===== config.mk =====
export PLATFORM = asap7
export DESIGN_NAME = eq_band_combiner_flat
export DESIGN_NICKNAME = d
export VERILOG_FILES = /design/src/rtl/eq_band_combiner_if.sv /design/src/rtl/eq_band_combiner.sv /design/src/flat_wrapper.sv
export SDC_FILE = /design/constraint.sdc
export NUM_CORES = 2
export LEC_CHECK = 0
export BUFFER_PORTS_ARGS = -buffer_cell BUFx2_ASAP7_75t_R
export CORE_ASPECT_RATIO = 1.1
export CORE_UTILIZATION = 57
export CORNER = TC
export CTS_BUF_LIST = BUFx4_ASAP7_75t_R
export CTS_CLUSTER_DIAMETER = 25
export CTS_CLUSTER_SIZE = 10
export DETAILED_ROUTE_END_ITERATION = 8
export GPL_ROUTABILITY_DRIVEN = 0
export GPL_TIMING_DRIVEN = 0
export PLACE_DENSITY = 0.92
export REMOVE_ABC_BUFFERS = 1
export SKIP_CTS_REPAIR_TIMING = 1
export SYNTH_ARGS = -nofsm -noshare
export SYNTH_HDL_FRONTEND = slang
export SYNTH_SLANG_ARGS = --single-unit
export TNS_END_PERCENT = 5

===== constraint.sdc =====
# times in ps, capacitances in fF
create_clock -name clk -period 1610 [get_ports clk]
set_input_delay 402.5 -clock clk [delete_from_list [all_inputs] [get_ports clk]]
set_output_delay 402.5 -clock clk [all_outputs]
set_load 5 [all_outputs]

===== src/rtl/eq_band_combiner_if.sv =====
// eq_band_combiner_if: band-sample handshake, gain write port and result bundle for eq_band_combiner
//   band_in/in_valid/in_ready : packed signed band samples and accept handshake
//   gain_we/gain_addr/gain_wdata : per-band Q2.14 gain register write
//   y_out/out_valid/sat/drop_err : combined result, result pulse, saturation and sticky drop flags
interface eq_band_combiner_if #(
    parameter int NBANDS = 8,
    parameter int DW     = 32,
    parameter int GW     = 16
);
    logic [NBANDS*DW-1:0]      band_in;
    logic                      in_valid;
    logic                      in_ready;
    logic                      gain_we;
    logic [$clog2(NBANDS)-1:0] gain_addr;
    logic signed [GW-1:0]      gain_wdata;
    logic signed [DW-1:0]      y_out;
    logic                      out_valid;
    logic                      sat;
    logic                      drop_err;
    modport master (
        output band_in, in_valid, gain_we, gain_addr, gain_wdata,
        input  in_ready, y_out, out_valid, sat, drop_err
    );
    modport slave (
        input  band_in, in_valid, gain_we, gain_addr, gain_wdata,
        output in_ready, y_out, out_valid, sat, drop_err
    );
endinterface


===== src/rtl/eq_band_combiner.sv =====
// eq_band_combiner: weighted recombination of 8 equalizer bands with one time-multiplexed MAC
//   clk   : system clock, rising edge
//   rst_p : synchronous active-high reset
//   bus   : eq_band_combiner_if.slave (samples in, gain writes, result out)
module eq_band_combiner #(
    parameter int NBANDS = 8,
    parameter int DW     = 32,
    parameter int GW     = 16,
    parameter int FRAC   = 14
) (
    input logic               clk,
    input logic               rst_p,
    eq_band_combiner_if.slave bus
);
    typedef enum logic [1:0] {IDLE, MAC, ROUND} state_t;
    localparam int AW = DW + GW + 3;
    localparam int IW = $clog2(NBANDS);
    localparam logic signed [AW-1:0] YMAX = {{(AW-DW+1){1'b0}}, {(DW-1){1'b1}}};
    localparam logic signed [AW-1:0] YMIN = {{(AW-DW+1){1'b1}}, {(DW-1){1'b0}}};
    localparam logic signed [AW-1:0] HALF = AW'(1) <<< (FRAC - 1);
    state_t               state_q;
    logic signed [DW-1:0] band_q  [NBANDS];
    logic signed [GW-1:0] gain_q  [NBANDS];
    logic signed [GW-1:0] wgain_q [NBANDS];
    logic signed [AW-1:0] acc_q;
    logic [IW-1:0]        idx_q;
    logic signed [DW-1:0] y_q;
    logic                 ov_q;
    logic                 sat_q;
    logic                 drop_q;
    logic signed [DW+GW-1:0] prod_d;
    logic signed [AW-1:0]    acc_d;
    logic signed [AW-1:0]    rnd_d;
    logic signed [DW-1:0]    y_d;
    logic                    sat_d;
    assign prod_d = band_q[idx_q] * wgain_q[idx_q];
    assign acc_d  = acc_q + {{(AW-DW-GW){prod_d[DW+GW-1]}}, prod_d};
    // Adding half an LSB before the arithmetic shift rounds ties toward +inf
    assign rnd_d  = (acc_q + HALF) >>> FRAC;
    assign sat_d  = (rnd_d > YMAX) || (rnd_d < YMIN);
    assign y_d    = (rnd_d > YMAX) ? YMAX[DW-1:0] : (rnd_d < YMIN) ? YMIN[DW-1:0] : rnd_d[DW-1:0];
    assign bus.in_ready  = (state_q == IDLE);
    assign bus.y_out     = y_q;
    assign bus.out_valid = ov_q;
    assign bus.sat       = sat_q;
    assign bus.drop_err  = drop_q;
    always_ff @(posedge clk) begin
        if (rst_p) begin
            state_q <= IDLE;
            acc_q   <= '0;
            idx_q   <= '0;
            y_q     <= '0;
            ov_q    <= 1'b0;
            sat_q   <= 1'b0;
            drop_q  <= 1'b0;
            for (int k = 0; k < NBANDS; k++) begin
                gain_q[k]  <= GW'(1 << FRAC);
                wgain_q[k] <= '0;
                band_q[k]  <= '0;
            end
        end else begin
            ov_q <= 1'b0;
            if (bus.gain_we) gain_q[bus.gain_addr] <= bus.gain_wdata;
            if (bus.in_valid && state_q != IDLE) drop_q <= 1'b1;
            case (state_q)
                IDLE: if (bus.in_valid) begin
                    for (int k = 0; k < NBANDS; k++) band_q[k] <= bus.band_in[k*DW +: DW];
                    // Snapshot uses the pre-write gains; a same-edge write lands in gain_q only
                    wgain_q <= gain_q;
                    acc_q   <= '0;
                    idx_q   <= '0;
                    state_q <= MAC;
                end
                MAC: begin
                    acc_q <= acc_d;
                    idx_q <= idx_q + 1'b1;
                    if (idx_q == IW'(NBANDS - 1)) state_q <= ROUND;
                end
                ROUND: begin
                    y_q     <= y_d;
                    sat_q   <= sat_d;
                    ov_q    <= 1'b1;
                    state_q <= IDLE;
                end
                default: state_q <= IDLE;
            endcase
        end
    end
endmodule


===== src/flat_wrapper.sv =====
// flat-port wrapper written by rule: the top's interface ports become plain ports
module eq_band_combiner_flat 
#(
    parameter int NBANDS = 8,
    parameter int DW     = 32,
    parameter int GW     = 16,
    parameter int FRAC   = 14
)
  (clk, rst_p, bus_band_in, bus_in_valid, bus_gain_we, bus_gain_addr, bus_gain_wdata, bus_in_ready, bus_y_out, bus_out_valid, bus_sat, bus_drop_err);
  eq_band_combiner_if #(.NBANDS(NBANDS), .DW(DW), .GW(GW)) bus_i ();
  input logic clk;
  input logic rst_p;
  input wire logic [$bits(bus_i.band_in)-1:0] bus_band_in;
  input wire logic [$bits(bus_i.in_valid)-1:0] bus_in_valid;
  input wire logic [$bits(bus_i.gain_we)-1:0] bus_gain_we;
  input wire logic [$bits(bus_i.gain_addr)-1:0] bus_gain_addr;
  input wire logic [$bits(bus_i.gain_wdata)-1:0] bus_gain_wdata;
  output wire logic [$bits(bus_i.in_ready)-1:0] bus_in_ready;
  output wire logic [$bits(bus_i.y_out)-1:0] bus_y_out;
  output wire logic [$bits(bus_i.out_valid)-1:0] bus_out_valid;
  output wire logic [$bits(bus_i.sat)-1:0] bus_sat;
  output wire logic [$bits(bus_i.drop_err)-1:0] bus_drop_err;
  assign bus_i.band_in = bus_band_in;
  assign bus_i.in_valid = bus_in_valid;
  assign bus_i.gain_we = bus_gain_we;
  assign bus_i.gain_addr = bus_gain_addr;
  assign bus_i.gain_wdata = bus_gain_wdata;
  assign bus_in_ready = bus_i.in_ready;
  assign bus_y_out = bus_i.y_out;
  assign bus_out_valid = bus_i.out_valid;
  assign bus_sat = bus_i.sat;
  assign bus_drop_err = bus_i.drop_err;
  eq_band_combiner #(.NBANDS(NBANDS), .DW(DW), .GW(GW), .FRAC(FRAC)) u_core (.clk(clk), .rst_p(rst_p), .bus(bus_i));
endmodule

==> results.tsv <==
stage	metric	value	unit
run_status	outcome	completed	
timing	finalClockSkew	11.0	ps
clocking	cts.clk_slew.worst_paths	22	ps
route	drt-initial-drc-count	1241	
final_layout	nets	6624	
place	port_buffers	314	
route	via_count	49100	
timing	slew_headroom	2.37	%
synthesis	synth_seq_cells	606	
clocking	root_buffer	BUFx4	
route	drc	0	
route	wl_per_cell	2.39	µm
global_route	grtUsagem3	27.4	%
pwr	power.switching	0.908	mW
pwr	powerDensity	2900	nW/µm²
final_layout	multi_input_comb_area	434	µm²
die	rows	134	
global_route	m2_usage	28.1	%
final_layout	seqCellArea	177	µm²
die	dieArea	1350	µm²
clocking	clock_latency	121	ps
place	place_hpwl	10900	µm
synthesis	postSynthAreaPerCell	0.121	µm²
setup_path	cpPeakStageDelay	101	ps
die	die_h	38.4	µm
timing	period_minus_slack	1609	ps
timing	worst_pin_slew	312	ps
final_layout	fill_cells	4766	
synthesis	synth_cell_types	41	
synthesis	yosys_warnings	1	
setup_path	r2r_start	u_core.idx_q[0]$_SDFFE_PP0P_	
final_layout	antenna_cells	0	
timing	fmax	0.621	GHz
setup_path	critical_path_arrival	1717	ps
global_route	grt_pass1_vias	46500	
setup_path	startpoint_type	register	
synthesis	synthAdderAreaFrac	15.2	%
final_layout	final_cell_area	732	µm²
die	boundaryPins	315	
synthesis	synth_largest_area_cell	DFFHQNx1	
setup_path	critPathMostFrequentCell	FAx1	
timing	drv_slew	0	
clocking	clk_path_buf_depth	3	
synthesis	synth_comb_area_leader	compound AO/OA/AOI/OAI gates	
pwr	p_leak	696	nW
die	coreArea	1200	µm²
route	antenna_left	0	
setup_path	cp_max_fo	37	
timing	hold_violations	0	
timing	period_share	99.9	%
setup_path	crit_start	u_core.idx_q[0]$_SDFFE_PP0P_	
route	routed_wirelength	14900	µm
pwr	p_int	1.21	mW
synthesis	yosys.area_share.xor_xnor	6.68	%
clocking	numCtsBuffers	70	
clocking	cts_sinks	606	
synthesis	synth_top_area_share	25.7	%
synthesis	seq_area_frac_synth	25.7	%
die	initial_core_util	57.4	%
synthesis	netlist_area	687	µm²
min_path	hp-class	reg -> reg	
global_route	grt_usage	12.9	%
pwr	p_comb_share	63.3	%
synthesis	ys.flop_type	DFFHQNx1	
final_layout	drive_above_1_share	33.5	%
pwr	p_sw_share	42.8	%
global_route	grt_start_max_net_pins	68	
setup_path	critical_path_class	reg -> reg	
synthesis	synth.area.top_cells	DFFHQNx1, FAx1, INVx1	
synthesis	synth-compound-area-share	22.4	%
clocking	htreeDepth	3	
route	vias_per_cell	7.87	
setup_path	cp_slowest_cell	DFFHQNx3	
global_route	grt_pass1_wl	22900	µm
synthesis	synthSimpleGateAreaFrac	18.8	%
pwr	irDropWorstVdd	1630	µV
clocking	cts_tree	done	
die	die_width	35.1	µm
flow_run	max_cap_viol_count	0	
global_route	overflow	0	
synthesis	synth_cells	5682	
pwr	totalPowerFinal	2.12	mW
global_route	grt_use_m4	3.94	%
global_route	busiest_layer	M2	
timing	setup_violations	0	
pwr	pwr-share-clk	11.3	%
min_path	min_from	u_core.gain_q[113]$_SDFFE_PP0P_	
pwr	p_seq_share	25.3	%
setup_path	cp.required	1718	ps
place	post_dp_cell_area	712	µm²
final_layout	syn_to_final_growth	6.64	%
route	firstDrtPassIters	6	
timing	holdWs	47.1	ps
synthesis	yosys-top-cells-count	INVx1, DFFHQNx1, FAx1, NAND2x1, AND2x2	
synthesis	synthArstFlopShare	0	%
synthesis	yosysMostFrequentCell	INVx1	
setup_path	cp-end-kind	register	
==> power groups by stage <==
stage                     sequential (mW)  clock, mW  combinational [mW]
final                               0.537      0.241                1.34
after detailed placement            0.555          0                1.29
after floorplan                     0.554          0                1.15
after global placement              0.561          0                1.26
after global routing                0.540      0.253                1.39
after CTS                           0.537      0.239                1.30
==> worst max-delay path: cells and delay by family, from the launching register on <==
kind                       cells  cell delay [ps]
xor gates and xnor gates       5              179
adders and majority gates      5              287
AOI/OAI and AO/OA             17              555
DFF                            1              101
and+or+nand+nor                6              229
buffers and inverters          6              193
==> layout make-up <==
| cell class | instances | area share [%] |
|---|---|---|
| well taps | 336 | 1.34 |
| inverters | 1174 | 7.03 |
| flip-flops and latches | 606 | 24.1 |
| clock inverters | 8 | 0.159 |
| repair buffers | 479 | 7.00 |
| multi-input cells | 3554 | 59.2 |
| clock buffers | 81 | 1.13 |
==> logic make-up (layout without fill, tap and decap cells) <==
kind of cell,count (synthesis),count (layout)
AO/OA/AOI/OAI,1272,1276
adder cells (fa/ha/maj),541,541
flip-flops,606,606
buffers and inverters,1528,1742
AND/OR/NAND/NOR,1449,1450
XOR/XNOR,286,287
==> cell usage in the layout (no fill, tap or decap), types with 175 or more instances in the layout <==
master,instances
FAx1,460
INVx1,1168
AO21x1,209
NAND2x1,451
OA211x2,305
AO22x1,259
XNOR2x2,175
DFFHQNx1,601
BUFx2,314
AND2x2,449
==> per-stage QoR <==
| step | instances | setup slack [ps] | util, % | setup TNS, ps |
|---|---|---|---|---|
| floorplan | 5328 | -581 | - | -16974 |
| global placement | 5978 | -1066 | 58.0 | -74657 |
| detailed placement | 6057 | -135 | 59.5 | -1279 |
| CTS | 6146 | -133 | 60.3 | -1268 |
| global route | 6238 | -22.6 | 61.3 | -65.2 |
| finish | 6238 | 0.881 | 61.3 | 0 |
==> flip-flops by register name, indices dropped and copies added, names as in the netlist, 2 cells and up, named ones only <==
register          cells
u_core.gain_q       128
u_core.band_q       256
u_core.bus.y_out     32
u_core.state_q        2
u_core.wgain_q      128
u_core.idx_q          3
u_core.acc_q         51
==> worst paths after layout <==
check | slack, ps | to | depth (start not counted)
min | 47 | u_core.wgain_q[113]$_SDFFE_PP0P_ | 1
min reg2reg | 47 | u_core.wgain_q[113]$_SDFFE_PP0P_ | 1
max reg2reg | 0.9 | u_core.acc_q[50]$_SDFFE_PP0P_ | 39
max | 0.9 | u_core.acc_q[50]$_SDFFE_PP0P_ | 39
==> layer usage <==
| layer | part of all wire [%] | wire [µm] | vias up |
|---|---|---|---|
| M5 | 3.4 | 512 | 20 |
| M4 | 15 | 2220 | 485 |
| M7 | 0.074 | 11 | - |
| M1 | - | - | 17600 |
| M3 | 51 | 7650 | 4138 |
| M2 | 30 | 4500 | 26800 |
| M6 | 0.17 | 25 | 6 |
No activity file was read; power rests on OpenSTA's default activity.
